**src/rtl/fm_link_pkg.sv**
```systemverilog
// Shared definitions for the FM sample link: UART FSM states, line levels,
// frame geometry and the byte-order convention used by both ends.
package fm_link_pkg;

    typedef enum logic [1:0] {
        S_IDLE  = 2'd0,
        S_START = 2'd1,
        S_DATA  = 2'd2,
        S_STOP  = 2'd3
    } uart_state_t;

    localparam logic UART_IDLE  = 1'b1;
    localparam logic UART_START = 1'b0;
    localparam logic UART_STOP  = 1'b1;

    localparam int unsigned FRAME_BITS = 10;
    localparam int unsigned BYTE_BITS  = 8;

    // Samples travel most-significant byte first; the receiving demux
    // reassembles by shifting each new byte in from the bottom.
    localparam bit MSB_BYTE_FIRST = 1'b1;

endpackage

```
**src/rtl/uart_baud_tick.sv**
```systemverilog
// Fractional baud generator: a phase accumulator that adds uartRate every
// running cycle and wraps at clockRate, emitting one tick per wrap.
module uart_baud_tick #(
    parameter int unsigned clockRate = 76_800_000,
    parameter int unsigned uartRate  = 12_000_000
) (
    input  logic clk,
    input  logic reset,
    input  logic clear,
    input  logic run,
    output logic tick
);

    if (2 * uartRate > clockRate) begin : g_rate_check
        $error("uart_baud_tick: 2*uartRate must not exceed clockRate");
    end

    // acc stays below clockRate and uartRate <= clockRate/2, so acc+uartRate
    // always fits in one extra bit.
    localparam int unsigned W = $clog2(clockRate) + 1;
    localparam logic [W-1:0] CR = W'(clockRate);
    localparam logic [W-1:0] UR = W'(uartRate);

    logic [W-1:0] acc;
    logic [W-1:0] sum;
    logic         wrap;

    assign sum  = acc + UR;
    assign wrap = (sum >= CR);
    assign tick = run && wrap;

    // Accumulator: cleared on accept, advanced only while a frame is running.
    always_ff @(posedge clk or negedge reset) begin
        if (!reset) begin
            acc <= '0;
        end else if (clear) begin
            acc <= '0;
        end else if (run) begin
            acc <= wrap ? (sum - CR) : sum;
        end
    end

endmodule

```
**src/rtl/sample_uart_tx.sv**
```systemverilog
// Serialises an 8*blockSize-bit sample into back-to-back 8N1 UART frames,
// most-significant byte first, with fractional baud timing.
module sample_uart_tx
    import fm_link_pkg::*;
#(
    parameter int unsigned clockRate = 76_800_000,
    parameter int unsigned uartRate  = 12_000_000,
    parameter int unsigned blockSize = 3
) (
    input  logic                     clk,
    input  logic                     reset,
    input  logic [8*blockSize-1:0]   inData,
    input  logic                     inValid,
    output logic                     inReady,
    output logic                     uart,
    output logic                     busy
);

    localparam int unsigned SW  = BYTE_BITS * blockSize;
    localparam int unsigned BCW = (blockSize > 1) ? $clog2(blockSize) : 1;

    uart_state_t    state, state_d;
    logic [SW-1:0]  shift, shift_d;
    logic [BCW-1:0] byte_cnt, byte_cnt_d;
    logic [2:0]     bit_cnt, bit_cnt_d;
    logic [7:0]     byte_d;
    logic           uart_d;
    logic           accept;
    logic           tick;

    assign accept = inValid && (state == S_IDLE);

    uart_baud_tick #(
        .clockRate (clockRate),
        .uartRate  (uartRate)
    ) u_baud (
        .clk   (clk),
        .reset (reset),
        .clear (accept),
        .run   (busy),
        .tick  (tick)
    );

    // State, datapath and line register; reset idles the line immediately.
    always_ff @(posedge clk or negedge reset) begin
        if (!reset) begin
            state    <= S_IDLE;
            shift    <= '0;
            byte_cnt <= '0;
            bit_cnt  <= '0;
            uart     <= UART_IDLE;
        end else begin
            state    <= state_d;
            shift    <= shift_d;
            byte_cnt <= byte_cnt_d;
            bit_cnt  <= bit_cnt_d;
            uart     <= uart_d;
        end
    end

    // Next-state and datapath updates, advancing only on baud ticks.
    always_comb begin
        state_d    = state;
        shift_d    = shift;
        byte_cnt_d = byte_cnt;
        bit_cnt_d  = bit_cnt;
        unique case (state)
            S_IDLE: begin
                if (inValid) begin
                    shift_d    = inData;
                    byte_cnt_d = BCW'(blockSize - 1);
                    bit_cnt_d  = '0;
                    state_d    = S_START;
                end
            end
            S_START: begin
                if (tick) begin
                    bit_cnt_d = '0;
                    state_d   = S_DATA;
                end
            end
            S_DATA: begin
                if (tick) begin
                    if (bit_cnt == 3'd7) begin
                        state_d = S_STOP;
                    end else begin
                        bit_cnt_d = bit_cnt + 3'd1;
                    end
                end
            end
            S_STOP: begin
                if (tick) begin
                    if (byte_cnt == '0) begin
                        state_d = S_IDLE;
                    end else begin
                        shift_d    = MSB_BYTE_FIRST ? (shift << BYTE_BITS) : (shift >> BYTE_BITS);
                        byte_cnt_d = byte_cnt - BCW'(1);
                        state_d    = S_START;
                    end
                end
            end
            default: state_d = S_IDLE;
        endcase
    end

    // Handshake outputs and the line level to register for the next state.
    // The line is computed from next-state values so the registered output
    // lines up with the state it belongs to.
    always_comb begin
        inReady = (state == S_IDLE);
        busy    = !inReady;
        byte_d  = MSB_BYTE_FIRST ? shift_d[SW-1 -: 8] : shift_d[7:0];
        uart_d  = UART_IDLE;
        unique case (state_d)
            S_IDLE:  uart_d = UART_IDLE;
            S_START: uart_d = UART_START;
            S_DATA:  uart_d = byte_d[bit_cnt_d];
            S_STOP:  uart_d = UART_STOP;
            default: uart_d = UART_IDLE;
        endcase
    end

endmodule

```
**config.mk**
```make
export PLATFORM = asap7
export DESIGN_NAME = sample_uart_tx
export DESIGN_NICKNAME = d
export VERILOG_FILES = /design/src/rtl/fm_link_pkg.sv /design/src/rtl/uart_baud_tick.sv /design/src/rtl/sample_uart_tx.sv
export SDC_FILE = /design/constraint.sdc
export NUM_CORES = 1
export LEC_CHECK = 0
export ABC_AREA = 0
export BUFFER_PORTS_ARGS = -buffer_cell BUFx4_ASAP7_75t_R
export CORE_MARGIN = 1
export CORE_UTILIZATION = 64
export CORNER = BC
export DETAILED_ROUTE_END_ITERATION = 6
export HOLD_SLACK_MARGIN = 10.0
export PLACE_DENSITY = 0.91
export SLEW_MARGIN = 15
export SYNTH_ARGS = -nofsm -noshare
export SYNTH_HDL_FRONTEND = slang
export SYNTH_HIERARCHICAL = 1
export SYNTH_MINIMUM_KEEP_SIZE = 0
export SYNTH_SLANG_ARGS = --single-unit
```
**constraint.sdc**
```tcl
# times in ps, capacitances in fF
create_clock -name clk -period 700 [get_ports clk]
set_input_delay 35 -clock clk [delete_from_list [all_inputs] [get_ports clk]]
set_output_delay 35 -clock clk [all_outputs]
set_load 2 [all_outputs]
```
==> results of run 1 <==
[metal layers]
metal	track usage	vias to the layer above
M1	-	1383
M2	0.243	2079
M3	0.234	299
M4	0.0194	35
M5	0.0313	0
M6	0	0
M7	0	-
[cell usage in the layout (no fill, tap or decap), types with 2 or more instances in the layout]
cell type and n:
AO21x1 33, TIEHIx1 52, AO31x2 2, AOI22x1 4, BUFx2 28, AOI211x1 4, XOR2x2 3, XNOR2x2 10
NAND3x1 2, AND4x1 3, NOR2x1 14, OA21x2 15, OA211x2 6, OR3x1 14, NAND2x1 15, AO22x1 6
OAI21x1 7, AO32x1 7, AOI21x1 8, AO221x1 10, OR2x2 16, DFFASRHQNx1 52, OR5x1 4, AND3x1 18
BUFx4 29, AND3x2 2, MAJx2 2, OR4x1 6, AND2x2 20, INVx1 44
[critical path: stages (launching register included)]
cell         delay, ps
DFFASRHQNx1         71
OR2x2               28
OR4x2               35
OA21x2              28
OA21x2              22
OR3x1               25
OAI21x1             33
AND2x2              29
INVx1               10
OR3x1               55
NAND2x2             38
OAI21x1             14
OR2x2               19
AO33x2              29
OA31x2              17
[worst paths after layout]
path | start | to | slack (ps) | depth (start not counted)
min in group clk | inData[21] | shift[21] | 15 | 4
setup reg to reg | u_baud/acc[19] | uart | 241 | 14
hold / removal | reset | shift[19] | 15 | 3
max in group asynchronous | reset | u_baud/acc[21] | 639 | 3
hold reg to reg | shift[21] | shift[21] | 37 | 1
setup / recovery | u_baud/acc[19] | uart | 241 | 14
[registers in the layout, indices dropped and copies added (netlist names)]
signal / count
bit_cnt: 3
byte_cnt: 2
shift: 24
state: 2
u_baud/acc: 20
uart: 1
[what timing repair did]
| action | 4_1_cts | 5_1_grt |
|---|---|---|
| hold endpoints to repair | 71 | 10 |
| setup buffers | 0 | 0 |
| hold buffers | 21 | 2 |
[stage by stage]
step | power, mW | hold WS [ps] | cell area (um2) | utilization | setup slack (ps)
2_1_floorplan | 0.0794 | 9.21 | 51.3 | - | 304
3_3_place_gp | 0.0869 | 36.6 | 54.7 | 0.728 | 261
3_5_place_dp | 0.0869 | 37.4 | 54.7 | 0.728 | 252
6_report | 0.144 | 15.1 | 57.3 | 0.763 | 241
5_1_grt | 0.147 | 13.7 | 57.3 | 0.763 | 233
4_1_cts | 0.143 | 10.6 | 57.1 | 0.761 | 247
[cell type report]
cell class	count	area [um2]	share of cell area
clock buffer	5	0.365	0.00636
inverter	45	1.98	0.0346
sequential	52	19.7	0.344
clock inverter	3	0.539	0.00942
tap	64	1.87	0.0326
timing repair buffer	52	4.64	0.0809
multi-input combinational	241	25.9	0.452
tie	52	2.27	0.0397
[power breakdown]
part / internal (mW) / switching [mW]
registers: 0.0745 / 0
clock network: 0.0144 / 0.0421
logic: 0.00658 / 0.00656
[cell families after synthesis]
| logic type | count (synthesis) | synth area share |
|---|---|---|
| fa+ha+maj | 2 | 0.00534 |
| xor+xnor | 13 | 0.0424 |
| other cells | 2 | 0.00178 |
| compound gates | 108 | 0.258 |
| flops | 52 | 0.401 |
| buf+inv | 60 | 0.0695 |
| simple gates | 118 | 0.222 |
==> flow_summary.yaml, run 1 <==
run_status:
  status: "finished clean"
floorplan:
  die_h_um: 10.8
  dieArea_um2: 116
  rows: 32
  start_util: 0.654
  die_w_um: 10.8
  coreArea_um2: 75.1
  io_pins: 30
clock_network:
  cts_buffers: 5
  cts_tree: "built"
  clock-sinks: 52
  clockBufferDepth: 2
  cts_root_buf: "BUFx2"
  clock_latency_ps: 45
  cts-resized-gates: 0
  htreeDepth: 2
  clkTransAtPathRegs_ps: 40
route:
  drc: 0
  wl_per_cell_um: 1.89
  drt_wl_total_um: 970
  wl_m4_um: 100
  route.top_layer_used: "M5"
  avgViaCountPerCell: 7.39
  dr_total_vias: 3796
  wl_m2_um: 327
  ant_nets: 0
  drt_iter0_markers: 134
  firstDrtPassIters: 4
  wl_m3_um: 507
yosys:
  ys.warnings.count: 33
  yosysMostFrequentCell: "DFFASRHQNx1"
  yosys-top-cells-area: "DFFASRHQNx1, AO21x1, INVx1"
  syn-mean-instance-area_um2: 0.138
  ys.flop_type: "DFFASRHQNx1"
  ys_types: 42
  synthArstFlopShare: 1.00
  syn_inst: 355
  yosys-top-cells-count: "DFFASRHQNx1, INVx1, AO21x1"
  synth_top_area_cell: "DFFASRHQNx1"
  synth_area_um2: 49.1
  ys_seq_area_frac: 0.401
  ys_ff_latch: 52
  yosysTopAreaCellShare: 0.401
placed_design:
  portBuffers: 29
  place_inst: 483
  gp_congestion: 0.583
  dpl.hpwl_um: 671
setup_path:
  crit_type: "register to register"
  critPathCaptureType: "register"
  cp_max_fo: 18
  crit_required_ps: 745
  arrival_ps: 504
  startpoint_type: "register"
layout:
  n_fill_cell: 343
  drive_gt1_frac: 0.327
  stdcell_count: 514
  n_antenna_cell: 0
  nNetsFinal: 476
  synthToLayoutAreaGrowth_pct: 16.6
timing:
  tns_ps: 0
  skew_ps: 4.91
  min_period_ps: 459
  finalSetupViolCount: 0
  tightest_slew_ps: 199
  slew_viol_final: 0
  finalHoldViolCount: 0
  rsz0062_at_grt: "no"
  slew_headroom: 0.378
  fin_crit_sh: 0.655
  clock.fmax_mhz: 2180
run:
  max_cap_violations: 0
global_route:
  grt_usage: 0.109
  grt_max_degree: 53
  grt_pass1_vias: 3486
  grt-ovfl-total: 0
  grt_first_pass_wirelength_mm: 1.61
power_and_ir_drop:
  p_per_area_nw_per_um2: 2520
  peakVddDrop_uv: 979
  p_leak_nw: 33.8
min_path:
  worstHoldPathType: "input pin to asynchronous set/reset pin"
Note: power is estimated with default switching activity, not from simulation.
==> run 2, diff against run 1 <==
CORE_UTILIZATION = 60   (was 64)
PLACE_DENSITY = 0.87   (was 0.91)
clock period = 440 ps   (was 700 ps; I/O delays follow)
==> run 2 against run 1 <==
Net effect: wire length shrank 1.3%; final cell count grew 7.0%; clock skew grew 2.3 ps; hold slack lost 3.0 ps; power grew 62%; clock power grew 57%; via count grew 2.6%; register-to-register slack lost 210 ps; count of clock-buffer cells in the layout is the same; combinational power grew 98%; die area grew 5.4%; critical endpoint unchanged; largest cell class unchanged.
==> flow_summary.yaml, run 2 (synthesized netlist as in run 1, its figures left out) <==
timing:
  finalSetupViolCount: 0
  slew_viol_final: 0
  rsz0062_at_grt: "no"
  min_period_ps: 406
  holdWs_ps: 12.1
  skew_ps: 7.21
  slew_headroom: 0.434
  fin_crit_sh: 0.923
  tightest_slew_ps: 181
  tns_ps: 0
  finalHoldViolCount: 0
  clock.fmax_mhz: 2460
layout:
  final_cell_mix: "BUFx2, DFFASRHQNx1, TIEHIx1"
  largest_register: "shift"
  drive_gt1_frac: 0.374
  layout_commonest_cell: "BUFx2"
  n_fill_cell: 366
  top_regs: "shift (24), u_baud/acc (20), bit_cnt (3)"
  largest_reg_flops: 24
  n_antenna_cell: 0
  seqCellArea_um2: 19.7
  synthToLayoutAreaGrowth_pct: 22.0
  nNetsFinal: 510
  multi_input_area_um2: 25.9
route:
  wl_per_cell_um: 1.74
  firstDrtPassIters: 4
  drc: 0
  drt_iter0_markers: 160
  ant_nets: 0
  drt_wl_total_um: 957
  wl_m4_um: 107
  dr_total_vias: 3895
  wl_m3_um: 496
  avgViaCountPerCell: 7.08
  wl_m2_um: 334
placed_design:
  portBuffers: 29
  dpl.hpwl_um: 644
  gp_congestion: 0.571
power_and_ir_drop:
  p_per_area_nw_per_um2: 3900
  p_sw_frac: 0.331
  power_mw: 0.234
  p_int_mw: 0.156
  power_frac_seq: 0.508
  p_clk_frac: 0.380
  p_leak_nw: 35.8
  p_sw_mw: 0.0774
  combPwrFrac: 0.112
  peakVddDrop_uv: 1740
run:
  max_cap_violations: 0
floorplan:
  start_util: 0.611
  io_pins: 30
  die_h_um: 11.0
  die_w_um: 11.0
  rows: 33
  dieArea_um2: 122
  coreArea_um2: 80.4
clock_network:
  clkTransAtPathRegs_ps: 42
  cts-resized-gates: 0
  clockBufferDepth: 2
  cts_root_buf: "BUFx2"
  htreeDepth: 2
  cts_tree: "built"
  cts_buffers: 5
  clock_latency_ps: 46
  clock-sinks: 52
setup_path:
  reg2reg_depth: 15
  critPathCaptureType: "register"
  crit_type: "register to register"
  cp_max_fo: 11
  arrival_ps: 439
  startpoint_type: "register"
  crit_required_ps: 473
global_route:
  grt_pass1_vias: 3509
  grt-ovfl-total: 0
  grt_first_pass_wirelength_mm: 1.61
  grt_max_degree: 52
  grt_usage: 0.0982
min_path:
  worstHoldPathType: "input pin to asynchronous set/reset pin"
run_status:
  status: "finished clean"
==> run 2: changes by cell type in the layout (fill, tap and decap cells not counted) <==
cell	change
BUFx2	+27
BUFx3	+7
==> run 2: per-stage QoR <==
step,util,setup WS [ps],cell area [um2],std cells
floorplan,-,43.9,51.3,405
global placement,0.689,51.8,55.4,492
detailed placement,0.689,45.7,55.4,492
CTS,0.745,37.0,59.9,549
global route,0.746,24.4,59.9,550
finish,0.746,34.1,59.9,550
==> run 2: final timing paths <==
check,start,end,slack (ps)
setup / recovery,u_baud/acc[19],uart,34
hold / removal,reset,uart,12
setup reg to reg,u_baud/acc[19],uart,34
hold reg to reg,shift[19],shift[19],37
max in group asynchronous,reset,u_baud/acc[16],344
min in group clk,inValid,bit_cnt[2],14
==> run 2: what timing repair did <==
action                                 4_1_cts  5_1_grt
setup buffers                                0        0
hold buffers                                49        1
endpoints found under the hold margin       76        1
==> run 2: worst max-delay path, stage by stage, from the launching register on <==
cell	delay (ps)
DFFASRHQNx1	71
OR2x2	27
OR4x2	35
OA21x2	28
OA21x2	22
OR3x1	25
OAI21x1	13
AND2x2	21
INVx1	9
OR3x1	27
OR2x2	19
AO22x1	26
INVx2	11
AND2x2	15
AO33x2	23
OA31x2	20
==> run 2: layout make-up <==
| cell class | count | area share |
|---|---|---|
| Inverter | 45 | 0.0331 |
| Tap cell | 66 | 0.0321 |
| Tie cell | 52 | 0.0380 |
| Clock inverter | 3 | 0.00900 |
| Timing Repair Buffer | 86 | 0.120 |
| Sequential cell | 52 | 0.329 |
| Clock buffer | 5 | 0.00608 |
| Multi-Input combinational cell | 241 | 0.432 |
==> run 2: per-layer routing <==
metal  GRT usage  up-vias  part of all wire
M1             -     1451                 -
M2         0.232     2131              0.35
M3         0.209      286              0.52
M4        0.0204       24              0.11
M5        0.0167        3             0.019
M6             0        0                 0
M7             0        -                 0
==> run 2: power by group through the flow <==
stage / clock network (mW) / registers (mW) / logic (mW)
final: 0.0888 / 0.119 / 0.0261
after global routing: 0.0942 / 0.119 / 0.0274
after CTS: 0.0895 / 0.119 / 0.0253
after detailed placement: 0 / 0.122 / 0.0160
after global placement: 0 / 0.122 / 0.0159
after floorplan: 0 / 0.122 / 0.00408
==> run 3, diff against run 2 <==
BUFFER_PORTS_ARGS = -buffer_cell BUFx2_ASAP7_75t_R   (was -buffer_cell BUFx4_ASAP7_75t_R)
==> run 3 against run 2 <==
Net effect: critical path depth shrank 1; flip-flop and latch count is the same; power shrank 0.86%; global-route usage grew 0.59 points; count of clock-buffer cells in the layout is the same; clock power is essentially flat; via count grew 1.3%; critical path type unchanged; register-to-register slack lost 14 ps; largest cell class unchanged; clock skew shrank 1.2 ps; maximum frequency shrank 3.3%; die area is the same.
==> flow_summary.yaml, run 3 (synthesized netlist as in run 1, its figures left out) <==
run_status:
  status: "finished clean"
placed_design:
  dp_slack_ps: 45.3
  gp_congestion: 0.568
  portBuffers: 29
  dpl.hpwl_um: 649
layout:
  largest_register: "shift"
  seqCellArea_um2: 19.7
  synthToLayoutAreaGrowth_pct: 21.1
  nNetsFinal: 516
  top_regs: "shift (24), u_baud/acc (20), bit_cnt (3)"
  final_cell_mix: "BUFx2, DFFASRHQNx1, TIEHIx1"
  largest_reg_flops: 24
  n_fill_cell: 382
  drive_gt1_frac: 0.382
  n_antenna_cell: 0
  multi_input_area_um2: 25.9
  layout_commonest_cell: "BUFx2"
clock_network:
  cts_setup_buffers: 0
  cts_root_buf: "BUFx2"
  cts_buffers: 5
  cts_tree: "built"
  htreeDepth: 2
  clock-sinks: 52
  clock_latency_ps: 46
  clkTransAtPathRegs_ps: 39
  clockBufferDepth: 2
  cts-resized-gates: 0
route:
  firstDrtPassIters: 4
  avgViaCountPerCell: 7.10
  wl_m4_um: 120
  wl_per_cell_um: 1.89
  wl_m2_um: 323
  route.top_layer_used: "M5"
  drt_wl_total_mm: 1.05
  wl_m3_um: 579
  drc: 0
  ant_nets: 0
  drt_iter0_markers: 144
  dr_total_vias: 3945
floorplan:
  start_util: 0.611
  rows: 33
  die_h_um: 11.0
  die_w_um: 11.0
  coreArea_um2: 80.4
  io_pins: 30
  dieArea_um2: 122
setup_path:
  critical-path-max-stage-delay_ps: 71
  reg2reg_slack_ps: 20
  critPathCaptureType: "register"
  cp.buffers_inverters: 1
  crit_required_ps: 474
  crit_type: "register to register"
  startpoint_type: "register"
  cp_max_fo: 17
  cp_top_family: "simple AND/OR/NAND/NOR gates"
  arrival_ps: 454
  cpMaxStageDelayCell: "DFFASRHQNx1"
  crit_chain: "OR2x2, OR4x2, OA21x2, OA21x2, OR3x1, OAI21x1, AND2x2, AND3x1, AOI22x1, BUFx2, OAI21x1, OR2x2, AO33x2, OA31x2"
timing:
  finalSetupViolCount: 0
  holdWs_ps: 13.2
  min_period_ps: 420
  fin_crit_sh: 0.954
  finalHoldViolCount: 0
  slew_viol_final: 0
  tightest_slew_ps: 172
  slew_headroom: 0.462
  rsz0062_at_grt: "no"
  clock.fmax_mhz: 2380
  skew_ps: 6.03
  worst_slack_ps: 20.4
  tns_ps: 0
run:
  max_cap_violations: 0
power_and_ir_drop:
  p_per_area_nw_per_um2: 3890
  peakVddDrop_uv: 1440
  p_leak_nw: 35.1
global_route:
  grt_usage: 0.104
  grt_max_degree: 53
  grt-ovfl-total: 0
  grt_first_pass_wirelength_mm: 1.66
  grt_pass1_vias: 3537
min_path:
  worstHoldPathType: "input pin to register"
-- run 3: changes by cell type in the layout (fill, tap and decap cells not counted) --
cell	change
BUFx2	+36
CKINVDCx5p33	+1
BUFx4	-29
CKINVDCx6p67	-1
BUFx3	-1
-- run 3: layout make-up --
type                    count  share of cell area
multi-input cells         241               0.436
flip-flops and latches     52               0.331
repair buffers             92               0.114
tie cells                  52              0.0382
inverters                  45              0.0333
well taps                  66              0.0324
clock inverters             3             0.00858
clock buffers               5             0.00613
-- run 3: through the flow --
stage	std cells	util	total power, mW	area, um2
floorplan	405	-	0.126	51.3
global placement	491	0.678	0.135	54.4
detailed placement	491	0.678	0.135	54.4
CTS	549	0.734	0.229	59.0
global route	556	0.740	0.237	59.5
finish	556	0.740	0.232	59.5
-- run 3: timing repair --
item	4_1_cts	5_1_grt
setup endpoints to repair	0	0
hold endpoints to repair	44	7
hold buffers	50	7
-- run 3: path summary, 6_finish.rpt --
kind	endpoint	from	depth (start not counted)
min in group asynchronous	bit_cnt[0]	reset	2
hold reg to reg	shift[17]	shift[17]	1
hold / removal	shift[14]	inData[14]	4
setup / recovery	uart	u_baud/acc[19]	14
setup reg to reg	uart	u_baud/acc[19]	14
max in group asynchronous	uart	reset	2
-- run 3: metal layers --
layer	global-route usage	vias up
M2	0.230	2089
M1	-	1463
M7	0	-
M5	0.0280	0
M4	0.0168	38
M3	0.230	355
M6	0	0
-- run 3: tightest hold or removal path, cell delays in order --
cell,delay [ps]
BUFx2,10
BUFx2,12
BUFx2,12
AO221x1,18
-- run 3: power breakdown --
part | leakage [nW] | internal [mW] | switching (mW)
clock network | 0.458 | 0.0224 | 0.0664
logic | 28.8 | 0.0119 | 0.0122
registers | 5.87 | 0.119 | 0
